<file path="src/rtl/hazard_tracker.sv">
// ============================================================================
//  hazard_tracker : stall and bypass-select generation for the 5-stage MIPS core
//  Optional stall counter output enabled by defining HAZARD_STALL_CNT_EN.
//  Rev 1.0
// ============================================================================
`default_nettype none

module hazard_tracker #(
  parameter int REG_W  = 5,
  parameter int TNEW_W = 3
`ifdef HAZARD_STALL_CNT_EN
  ,
  parameter int CNT_W  = 32
`endif
) (
  input  logic              clk,
  input  logic              reset,
  input  logic [REG_W-1:0]  D_rs,
  input  logic [REG_W-1:0]  D_rt,
  input  logic              Tuse_rs0,
  input  logic              Tuse_rs1,
  input  logic              Tuse_rt0,
  input  logic              Tuse_rt1,
  input  logic              Tuse_rt2,
  input  logic [REG_W-1:0]  D_A3,
  input  logic              D_RegWrite,
  input  logic [TNEW_W-1:0] D_Tnew,
  output logic              stall,
  output logic [1:0]        fwd_D_rs,
  output logic [1:0]        fwd_D_rt,
  output logic [1:0]        fwd_E_rs,
  output logic [1:0]        fwd_E_rt,
  output logic              fwd_M_rt
`ifdef HAZARD_STALL_CNT_EN
  ,
  output logic [CNT_W-1:0]  stall_cnt
`endif
);

  // Tuse reaches 7 ("unused"), so comparisons need at least 3 bits.
  localparam int CMP_W = (TNEW_W > 3) ? TNEW_W : 3;

  logic [REG_W-1:0]  e_a3_q, e_a3_d, e_rs_q, e_rs_d, e_rt_q, e_rt_d;
  logic              e_we_q, e_we_d;
  logic [TNEW_W-1:0] e_tnew_q, e_tnew_d;
  logic [REG_W-1:0]  m_a3_q, m_a3_d, m_rt_q, m_rt_d;
  logic              m_we_q, m_we_d;
  logic [TNEW_W-1:0] m_tnew_q, m_tnew_d;
  logic [REG_W-1:0]  w_a3_q, w_a3_d;
  logic              w_we_q, w_we_d;

  logic              e_valid, m_valid, w_valid;
  logic [CMP_W-1:0]  tuse_rs, tuse_rt, e_tnew_x, m_tnew_x;

  always_comb begin
    e_valid  = e_we_q && (e_a3_q != '0);
    m_valid  = m_we_q && (m_a3_q != '0);
    w_valid  = w_we_q && (w_a3_q != '0);
    e_tnew_x = CMP_W'(e_tnew_q);
    m_tnew_x = CMP_W'(m_tnew_q);
    tuse_rs  = Tuse_rs0 ? CMP_W'(0) : Tuse_rs1 ? CMP_W'(1) : CMP_W'(7);
    tuse_rt  = Tuse_rt0 ? CMP_W'(0) : Tuse_rt1 ? CMP_W'(1) :
               Tuse_rt2 ? CMP_W'(2) : CMP_W'(7);
  end

  always_comb begin
    stall = (e_valid && (e_a3_q == D_rs) && (e_tnew_x > tuse_rs)) ||
            (m_valid && (m_a3_q == D_rs) && (m_tnew_x > tuse_rs)) ||
            (e_valid && (e_a3_q == D_rt) && (e_tnew_x > tuse_rt)) ||
            (m_valid && (m_a3_q == D_rt) && (m_tnew_x > tuse_rt));
  end

  // Only stages whose result already exists may be selected; newest first.
  always_comb begin
    fwd_D_rs = 2'd0;
    if (e_valid && (e_a3_q == D_rs) && (e_tnew_q == '0))      fwd_D_rs = 2'd3;
    else if (m_valid && (m_a3_q == D_rs) && (m_tnew_q == '0)) fwd_D_rs = 2'd2;
    else if (w_valid && (w_a3_q == D_rs))                     fwd_D_rs = 2'd1;

    fwd_D_rt = 2'd0;
    if (e_valid && (e_a3_q == D_rt) && (e_tnew_q == '0))      fwd_D_rt = 2'd3;
    else if (m_valid && (m_a3_q == D_rt) && (m_tnew_q == '0)) fwd_D_rt = 2'd2;
    else if (w_valid && (w_a3_q == D_rt))                     fwd_D_rt = 2'd1;

    fwd_E_rs = 2'd0;
    if (m_valid && (m_a3_q == e_rs_q) && (m_tnew_q == '0))    fwd_E_rs = 2'd2;
    else if (w_valid && (w_a3_q == e_rs_q))                   fwd_E_rs = 2'd1;

    fwd_E_rt = 2'd0;
    if (m_valid && (m_a3_q == e_rt_q) && (m_tnew_q == '0))    fwd_E_rt = 2'd2;
    else if (w_valid && (w_a3_q == e_rt_q))                   fwd_E_rt = 2'd1;

    fwd_M_rt = w_valid && (w_a3_q == m_rt_q);
  end

  always_comb begin
    e_a3_d   = stall ? '0 : D_A3;
    e_we_d   = stall ? 1'b0 : D_RegWrite;
    e_tnew_d = stall ? '0 : D_Tnew;
    e_rs_d   = stall ? '0 : D_rs;
    e_rt_d   = stall ? '0 : D_rt;
    m_a3_d   = e_a3_q;
    m_we_d   = e_we_q;
    m_tnew_d = (e_tnew_q == '0) ? '0 : e_tnew_q - TNEW_W'(1);
    m_rt_d   = e_rt_q;
    w_a3_d   = m_a3_q;
    w_we_d   = m_we_q;
  end

  always_ff @(posedge clk) begin
    if (reset) begin
      e_a3_q <= '0; e_we_q <= 1'b0; e_tnew_q <= '0; e_rs_q <= '0; e_rt_q <= '0;
      m_a3_q <= '0; m_we_q <= 1'b0; m_tnew_q <= '0; m_rt_q <= '0;
      w_a3_q <= '0; w_we_q <= 1'b0;
    end else begin
      e_a3_q <= e_a3_d; e_we_q <= e_we_d; e_tnew_q <= e_tnew_d;
      e_rs_q <= e_rs_d; e_rt_q <= e_rt_d;
      m_a3_q <= m_a3_d; m_we_q <= m_we_d; m_tnew_q <= m_tnew_d; m_rt_q <= m_rt_d;
      w_a3_q <= w_a3_d; w_we_q <= w_we_d;
    end
  end

`ifdef HAZARD_STALL_CNT_EN
  logic [CNT_W-1:0] stall_cnt_q, stall_cnt_d;

  always_comb begin
    stall_cnt_d = stall ? stall_cnt_q + CNT_W'(1) : stall_cnt_q;
  end

  always_ff @(posedge clk) begin
    if (reset) stall_cnt_q <= '0;
    else       stall_cnt_q <= stall_cnt_d;
  end

  assign stall_cnt = stall_cnt_q;
`endif

endmodule

`default_nettype wire

</file>
<file path="config.mk">
export PLATFORM = asap7
export DESIGN_NAME = hazard_tracker
export DESIGN_NICKNAME = d
export VERILOG_FILES = /design/src/rtl/hazard_tracker.sv
export SDC_FILE = /design/constraint.sdc
export NUM_CORES = 1
export LEC_CHECK = 0
export BUFFER_PORTS_ARGS = -buffer_cell BUFx4_ASAP7_75t_R
export CORE_UTILIZATION = 50
export CORNER = TC
export CTS_CLUSTER_DIAMETER = 15
export DETAILED_ROUTE_END_ITERATION = 8
export GPL_TIMING_DRIVEN = 0
export PLACE_DENSITY = 0.73
export SYNTH_ARGS = -nofsm -noshare
export SYNTH_HDL_FRONTEND = slang
export SYNTH_SLANG_ARGS = --single-unit
</file>
<file path="constraint.sdc">
# times in ps, capacitances in fF
create_clock -name clk -period 360 [get_ports clk]
set_clock_uncertainty 15 [all_clocks]
set_input_delay 18 -clock clk [delete_from_list [all_inputs] [get_ports clk]]
set_output_delay 18 -clock clk [all_outputs]
set_load 0.5 [all_outputs]
</file>
==> results of run 1 <==
[placed cells by master (no fill, tap or decap), types with 2 or more instances in the layout]
cell and count:
OR4x1 6, OR5x1 5, BUFx2 63, AND4x2 19, INVx1 10, BUFx4 30
BUFx3 19, NOR2x1 24, DFFHQNx1 39, XNOR2x2 36, NAND2x1 5, AND5x1 4
AND3x1 5, AO21x1 4, BUFx4f 4, AND4x1 5, OR2x2 3, XOR2x2 15
OA21x2 7, OA211x2 2, AND2x2 4, BUFx6f 8
[timing repair]
action,CTS,global route
pin swaps,7,9
hold buffers,48,1
setup endpoints to repair,1,5
cloned,1,0
endpoints found under the hold margin,26,1
setup buffers,17,2
gates resized for setup,1,11
[power by group through the flow]
stage,logic (mW),registers (mW),clock network (mW)
after floorplan,0.0434,0.142,0
after global placement,0.0564,0.143,0
after detailed placement,0.0568,0.143,0
after CTS,0.0691,0.137,0.0745
after global routing,0.0735,0.138,0.0781
final,0.0711,0.137,0.0743
[logic make-up after synthesis]
logic type / after synthesis
compound gates: 17
xor+xnor: 51
buf+inv: 29
flops: 39
simple gates: 83
[layer usage]
layer,global-route usage [%],vias to the layer above,part of all wire (%)
M1,-,964,-
M2,18.5,1287,36
M3,18.9,116,53
M4,2.63,24,8.3
M5,2.53,0,2.8
M6,0,0,0
M7,0,-,0
[synth_stat cells (5+ instances only)]
cell / n
AND3x1: 5
AND4x1: 5
AND4x2: 19
AND5x1: 5
BUFx2: 9
BUFx6f: 5
DFFHQNx1: 39
INVx1: 11
NAND2x1: 5
NOR2x1: 24
OA21x2: 6
OR4x1: 6
OR5x1: 5
XNOR2x2: 36
XOR2x2: 15
[tightest hold or removal path: stages]
cell,delay (ps)
BUFx2,15
BUFx4,24
BUFx2,18
AND4x2,16
[registers in the layout, summed over array words and instances (netlist names), 3 cells and up]
| name | cells |
|---|---|
| e_a3_q | 5 |
| e_tnew_q | 3 |
| w_a3_q | 5 |
| m_a3_q | 5 |
| m_rt_q | 5 |
| e_rt_q | 5 |
| m_tnew_q | 3 |
| e_rs_q | 5 |
[worst paths after layout]
path / start / to / slack (ps)
max: e_a3_q[2] / fwd_D_rs[0] / -0.07
max reg2reg: m_a3_q[1] / e_tnew_q[1] / 10
min reg2reg: e_we_q / m_we_q / 44
min: D_A3[0] / e_a3_q[0] / 3
[metrics by stage]
stage               TNS [ps]  utilization [%]  hold WS [ps]
floorplan                  0                -          6.22
global placement           0             59.8          32.0
detailed placement         0             59.8          32.0
CTS                    -5.74             68.9          1.86
global route           -16.2             69.9         0.304
finish               -0.0669             69.9          3.13
[cell type report]
type / instances / area, um2
fill: 309 / 18.7
tap: 58 / 1.69
inverter: 11 / 0.496
timing repair buffer: 102 / 8.91
multi-input combinational: 152 / 18.7
clock buffer: 7 / 0.685
clock inverter: 1 / 0.0729
sequential: 39 / 11.4
buffer: 16 / 1.56
==> reports/results.tsv, run 1 <==
metric	value	unit
status	complete, but fails checks	
violations	setup timing	
grt_overflow_total	0	
start_kind	flop	
dp_hpwl	456	um
r2r_cells	9	
ys_ff_latch	39	
cts_buffers	5	
synth_comb_area_leader	simple AND/OR/NAND/NOR gates	
timing.final.crit_share	100	%
ys_types	28	
stdcell_area	43.4	um2
final_nets	353	
start_util	51.5	%
finalSetupViolCount	1	
hold_class	in -> reg	
synth_nets	245	
synthFlopType	DFFHQNx1	
ys_seq_area_share	35.5	%
synth_cells	219	
grt_pass1_vias	2385	
pin_count	36	
switching_share	25.5	%
cp_max_fo	4	
rows	29	
drive_gt1_share	65.9	%
synthArstFlopShare	0	%
root_buffer	BUFx2	
synth_area	32.0	um2
grtUsageTotal	8.83	%
clock_sinks	39	
synth_top_area_share	35.5	%
drtAntennaViolNets	0	
cp_slowest_cell	DFFHQNx1	
slew_headroom	80.3	%
synth_area_leaders	DFFHQNx1, XNOR2x2, XOR2x2	
worst_slack	-0.0669	ps
drtIter0Drc	35	
yosys.area.top_type	DFFHQNx1	
rsz0062_at_grt	yes	
num_vias	2391	
gp_congestion	0.558	
whs_path_depth	4	
p_per_area	6500	mW/mm2
synth_xor_area_share	25.6	%
clk_latency	55	ps
p_seq_share	48.6	%
p_switching	0.0721	mW
p_clk_share	26.3	%
dieArea	100	um2
drtPass1Iterations	2	
drc	0	
p_leak	40.6	nW
routed-wl-m3	362	um
syn2layout_area_growth	35.8	%
cts_tree	done	
grt_max_degree	13	
synth-simple-area-share	26.0	%
viasPerCell	6.19	
cp_top_family	simple AND/OR/NAND/NOR gates	
grt_pass1_wl	1100	um
io_buffers	34	
worstSetupPathType	reg -> out	
clk_path_buf_depth	2	
m2Wirelength	246	um
die_w	10	um
crit_cells	7	
pre_cts_ws	32.6	ps
setup.worst_path.end_class	output pin	
worst-endpoint-required	327	ps
crit_path_max_incr_delay	74	ps
final_cell_count_no_fill	386	
ir_drop	1.78	mV
synth_area_per_cell	0.146	um2
drv_cap	0	
synthAdderAreaFrac	0	%
synth-compound-area-share	5.88	%
ys.warnings.count	1	
cts-htree-levels	2	
place_area	37.2	um2
worst_slew_pin_slew	63.2	ps
finalHoldViolCount	0	
p_comb_share	25.2	%
drt-total-wl	686	um
power	0.283	mW
p_int	0.210	mW
core	62.2	um2
period_needed	360	ps
clk_pin_slew	38	ps
drt-wirelength-per-cell	1.78	um
diodes	0	
slew_viol_final	0	
dp_cells	311	
path_cells	XNOR2x2 -> OR5x1 -> OR4x1 -> BUFx3 -> INVx2 -> AO21x1 -> BUFx4f	
arrival	327	ps
cp.buffers_inverters	3	
fp.dieH	10	um
wl_m4	57	um
fmaxAchievable	2.78	GHz
(Power assumes the default switching activity.)
==> inputs of run 2 (changes only) <==
Settings changed: CTS_BUF_LIST set to BUFx2_ASAP7_75t_R.
==> run 2 against run 1 <==
Global-route usage increased by 0.14 points. The flow still finishes with violations (setup timing). Utilization is 0.21 points lower. Sequential share of layout area up 0.079 points. Critical path type unchanged. Largest power group unchanged. Routed wire length rose by 1.2%. Die area unchanged. Worst setup slack got worse by 0.54 ps. Sequential cell count unchanged. Hold slack improved by 1.4 ps. Largest cell class unchanged. Non-clock buffer count up 3. Register-to-register slack improved by 3 ps. Critical path depth decreased by 1.
==> reports/results.tsv, run 2 (synthesis results as in run 1) <==
metric	value	unit	change
core	62.2	um2	unchanged
drv_cap	0		unchanged
cp_max_fo	4		unchanged
dp_hpwl	456	um	unchanged
root_buffer	BUFx2		unchanged
mostFrequentLayoutCells	BUFx2, DFFHQNx1, XNOR2x2		unchanged
num_vias	2403		was 2,391
arrival	328	ps	was 327 ps
p_per_area	6200	mW/mm2	was 6500 mW/mm2
fin_util	69.7	%	was 69.9%
clk_latency	56	ps	was 55 ps
finalSetupViolCount	1		unchanged
timing.final.crit_share	100	%	about the same
cts-htree-levels	2		unchanged
fmaxAchievable	2.77	GHz	was 2.78 GHz
crit_path_max_incr_delay	74	ps	about the same
worstSetupPathType	reg -> out		unchanged
drive_gt1_share	66.2	%	was 65.9%
fin_hold_ws	4.57	ps	was 3.13 ps
grtUsageTotal	8.97	%	was 8.83%
clock_sinks	39		unchanged
slew_headroom	80.0	%	was 80.3%
start_kind	flop		unchanged
worst-endpoint-required	327	ps	about the same
ir_drop	1.53	mV	was 1.78 mV
grt_pass1_wl	1110	um	was 1100 um
violations	setup timing		unchanged
drtAntennaViolNets	0		unchanged
dieArea	100	um2	unchanged
start_util	51.5	%	unchanged
status	complete, but fails checks		unchanged
gp_congestion	0.558		unchanged
io_buffers	34		unchanged
rows	29		unchanged
grt_overflow_total	0		unchanged
pin_count	36		unchanged
syn2layout_area_growth	35.4	%	was 35.8%
grt_pass1_vias	2411		was 2,385
p_leak	40.0	nW	was 40.6 nW
clk_pin_slew	39	ps	was 38 ps
power	0.269	mW	was 0.283 mW
die_w	10	um	unchanged
cp_slowest_cell	DFFHQNx1		unchanged
grt_max_degree	13		unchanged
finalHoldViolCount	0		unchanged
fp.dieH	10	um	unchanged
cts_tree	done		unchanged
drt-wirelength-per-cell	1.78	um	about the same
period_needed	361	ps	was 360 ps
rsz0062_at_grt	yes		unchanged
drc	0		unchanged
drtIter0Drc	26		was 35
final_common_cell	BUFx2		unchanged
worst_slew_pin_slew	64.1	ps	was 63.2 ps
drt-total-wl	694	um	was 686 um
clk_path_buf_depth	2		unchanged
hold_class	in -> reg		unchanged
diodes	0		unchanged
slew_viol_final	0		unchanged
worst_slack	-0.610	ps	was -0.0669 ps
viasPerCell	6.18		was 6.19
cp_top_family	simple AND/OR/NAND/NOR gates		unchanged
setup.worst_path.end_class	output pin		unchanged
cts_buffers	5		unchanged
path_cells	XNOR2x2 -> OR5x1 -> OR4x1 -> OA21x2 -> NAND2x2 -> BUFx4		was XNOR2x2 -> OR5x1 -> OR4x1 -> BUFx3 -> INVx2 -> AO21x1 -> BUFx4f
cp.buffers_inverters	1		was 3
final_nets	356		was 353
drtPass1Iterations	2		unchanged
==> run 2: tightest hold or removal path, stage by stage <==
cell and delay (ps):
BUFx2 16, BUFx4 24, BUFx2 18, AND4x2 16
==> run 2: metrics by stage <==
| stage | TNS (ps) | cells | setup slack (ps) | area, um2 |
|---|---|---|---|---|
| floorplan | 0 | 219 | 72.6 | 32.0 |
| global placement | 0 | 311 | 34.4 | 37.2 |
| detailed placement | 0 | 311 | 32.6 | 37.2 |
| CTS | -0.542 | 384 | -0.542 | 42.7 |
| global route | -21.7 | 389 | -9.80 | 43.3 |
| finish | -0.610 | 389 | -0.610 | 43.3 |
==> run 2: cell type report <==
cell class | instances | area, um2
clock inverters | 3 | 0.190
fillers | 310 | 18.8
inverters | 11 | 0.496
repair buffers | 105 | 8.98
flip-flops and latches | 39 | 11.4
well taps | 58 | 1.69
multi-input cells | 152 | 18.7
plain buffers | 16 | 1.56
clock buffers | 5 | 0.365
==> run 2: per-layer routing <==
metal / vias to the layer above / GRT usage, % / wire length (um)
M3: 122 / 19.3 / 372
M7: - / 0 / 0
M5: 0 / 2.83 / 21
M1: 970 / - / -
M6: 0 / 0 / 0
M4: 26 / 2.83 / 60
M2: 1285 / 18.3 / 240
==> run 2: final timing paths <==
path         slack [ps]  cells after the start      start           to
min                   5                      4    D_A3[4]    e_a3_q[4]
max reg2reg          13                      9  m_a3_q[2]  e_tnew_q[1]
min reg2reg          44                      1     e_we_q       m_we_q
max                -0.6                      6  e_a3_q[2]        stall
==> run 2: repair_timing <==
| item | in CTS | in global routing |
|---|---|---|
| gates cloned | 1 | 0 |
| hold endpoints to repair | 26 | 2 |
| setup endpoints to repair | 1 | 5 |
| gates resized for setup | 3 | 2 |
| hold buffers | 48 | 2 |
| pin swaps | 8 | 5 |
| setup buffers | 18 | 3 |
==> run 2: report_power, final <==
group | switching (mW) | internal (mW) | leakage [nW]
sequential | 0.00518 | 0.132 | 8.79
clock | 0.0431 | 0.0167 | 0.520
combinational | 0.0247 | 0.0469 | 30.7
total | 0.0730 | 0.196 | 40.0
==> inputs of run 3 (changes only) <==
Settings changed: PLACE_DENSITY 0.73 to unset, PLACE_DENSITY_LB_ADDON set to 0.25.
==> run 3 against run 2 <==
The run now ends clean. Highest routed layer unchanged. Via count down 0.29%. Worst setup slack improved by 6.4 ps. Register-to-register slack about the same. Non-clock buffer count increased by 4. Sequential cell count did not move. Utilization grew 0.59 points. Global-route usage is 0.47 points lower. Critical endpoint unchanged. Clock power rose by 6.4%. Critical path depth grew 1.
==> reports/results.tsv, run 3 (synthesis results as in run 1) <==
metric	value	unit	change
status	finished clean		was complete, but fails checks
timing.final.crit_share	98.4	%	was 100%
fin_util	70.3	%	was 69.7%
arrival	321	ps	was 328 ps
hold_class	in -> reg		unchanged
pre_cts_ws	33.9	ps	was 32.6 ps
root_buffer	BUFx2		unchanged
grt_overflow_total	0		unchanged
worst_slack	5.77	ps	was -0.610 ps
slew_headroom	80.5	%	was 80.0%
setup.worst_path.end_class	output pin		unchanged
drt-wirelength-per-cell	1.71	um	was 1.78 um
fp.dieH	10	um	unchanged
core	62.2	um2	unchanged
place_area	37.2	um2	unchanged
start_kind	flop		unchanged
clock_sinks	39		unchanged
drtAntennaViolNets	0		unchanged
grt_max_degree	14		was 13
worst-endpoint-required	327	ps	about the same
path_cells	BUFx6f -> XNOR2x2 -> OR5x1 -> OR4x1 -> OA22x2 -> NAND2x2 -> BUFx6f		was XNOR2x2 -> OR5x1 -> OR4x1 -> OA21x2 -> NAND2x2 -> BUFx4
dieArea	100	um2	unchanged
diodes	0		unchanged
grtUsageTotal	8.50	%	was 8.97%
dp_hpwl	457	um	was 456 um
crit_path_max_incr_delay	60	ps	was 74 ps
fin_tns_setup	0	ps	was -0.610 ps
p_leak	40.8	nW	was 40.0 nW
period_needed	354	ps	was 361 ps
clk_pin_slew	42	ps	was 39 ps
grt_pass1_vias	2350		was 2,411
clk_path_buf_depth	2		unchanged
final_common_cell	BUFx2		unchanged
pin_count	36		unchanged
fill_cells	313		was 310
finalSetupViolCount	0		was 1
fmaxAchievable	2.82	GHz	was 2.77 GHz
grt_pass1_wl	1050	um	was 1110 um
num_vias	2396		was 2,403
drc	0		unchanged
dp_cells	311		unchanged
cp_slowest_cell	DFFHQNx1		unchanged
stdcell_area	43.7	um2	was 43.3 um2
final_cell_count_no_fill	392		was 389
whs_path_depth	4		unchanged
die_w	10	um	unchanged
rows	29		unchanged
cts_buffers	5		unchanged
mostFrequentLayoutCells	BUFx2, DFFHQNx1, XNOR2x2		unchanged
cts-htree-levels	2		unchanged
drtIter0Drc	23		was 26
worstSetupPathType	reg -> out		unchanged
gp_congestion	0.557		was 0.558
r2r_cells	9		unchanged
final_nets	359		was 356
syn2layout_area_growth	36.5	%	was 35.4%
power	0.273	mW	was 0.269 mW
drt-total-wl	670	um	was 694 um
rsz0062_at_grt	yes		unchanged
io_buffers	34		unchanged
slew_viol_final	0		unchanged
cts_tree	done		unchanged
viasPerCell	6.11		was 6.18
finalHoldViolCount	0		unchanged
drive_gt1_share	66.5	%	was 66.2%
drv_cap	0		unchanged
drtPass1Iterations	3		was 2
cp_max_fo	4		unchanged
ir_drop	2.20	mV	was 1.53 mV
start_util	51.5	%	unchanged
worst_slew_pin_slew	62.5	ps	was 64.1 ps
p_per_area	6250	mW/mm2	was 6200 mW/mm2
fin_hold_ws	4.99	ps	was 4.57 ps
crit_top_cell	BUFx6f		
clk_latency	54	ps	was 56 ps
run 3: changes by cell type in the layout (fill, tap and decap cells not counted):
cell    delta
BUFx2      +1
BUFx3      +2
INVx5      +1
BUFx6f     +2
OA21x2     -1
INVx2      -1
BUFx4f     -1
run 3: worst max-delay path, delay by kind of cell (launching register included):
kind	cells	cell delay, ps
DFF	1	60
buffers and inverters	2	38
xor gates and xnor gates	1	34
AOI/OAI and AO/OA	1	30
and+or+nand+nor	3	104
run 3: power by group:
group / switching, mW / leakage (nW) / internal, mW
Clock: 0.0457 / 0.597 / 0.0179
Sequential: 0.00530 / 8.79 / 0.132
Combinational: 0.0247 / 31.4 / 0.0478
Total: 0.0756 / 40.8 / 0.198
run 3: final cells by class:
type	instances	area [um2]	area share (%)
repair buffers	109	9.40	21.5
clock inverters	3	0.233	0.534
inverters	11	0.496	1.13
plain buffers	16	1.56	3.57
multi-input cells	151	18.6	42.5
clock buffers	5	0.365	0.834
well taps	58	1.69	3.87
flip-flops and latches	39	11.4	26.0
run 3: timing repair:
action                                 4_1_cts  5_1_grt
setup buffers                               17        8
hold buffers                                51        0
setup endpoints to repair                    1        5
endpoints found under the hold margin       26        0
gates resized for setup                      1        7
pin swaps                                    6       14
run 3: final timing paths:
path,from,end,slack [ps]
min reg2reg,m_we_q,w_we_q,45
max,m_a3_q[2],stall,6
max reg2reg,m_a3_q[1],e_a3_q[4],12
min,D_rt[4],e_rt_q[4],5
run 3: metal layers:
layer	wire length [um]	share of wire [%]	GRT usage (%)	up-vias
M3	361	54	18.9	132
M1	-	-	-	974
M2	227	34	16.7	1265
M5	21	3.1	2.70	0
M4	60	9.0	2.55	25
M7	0	0	0	-
M6	0	0	0	0
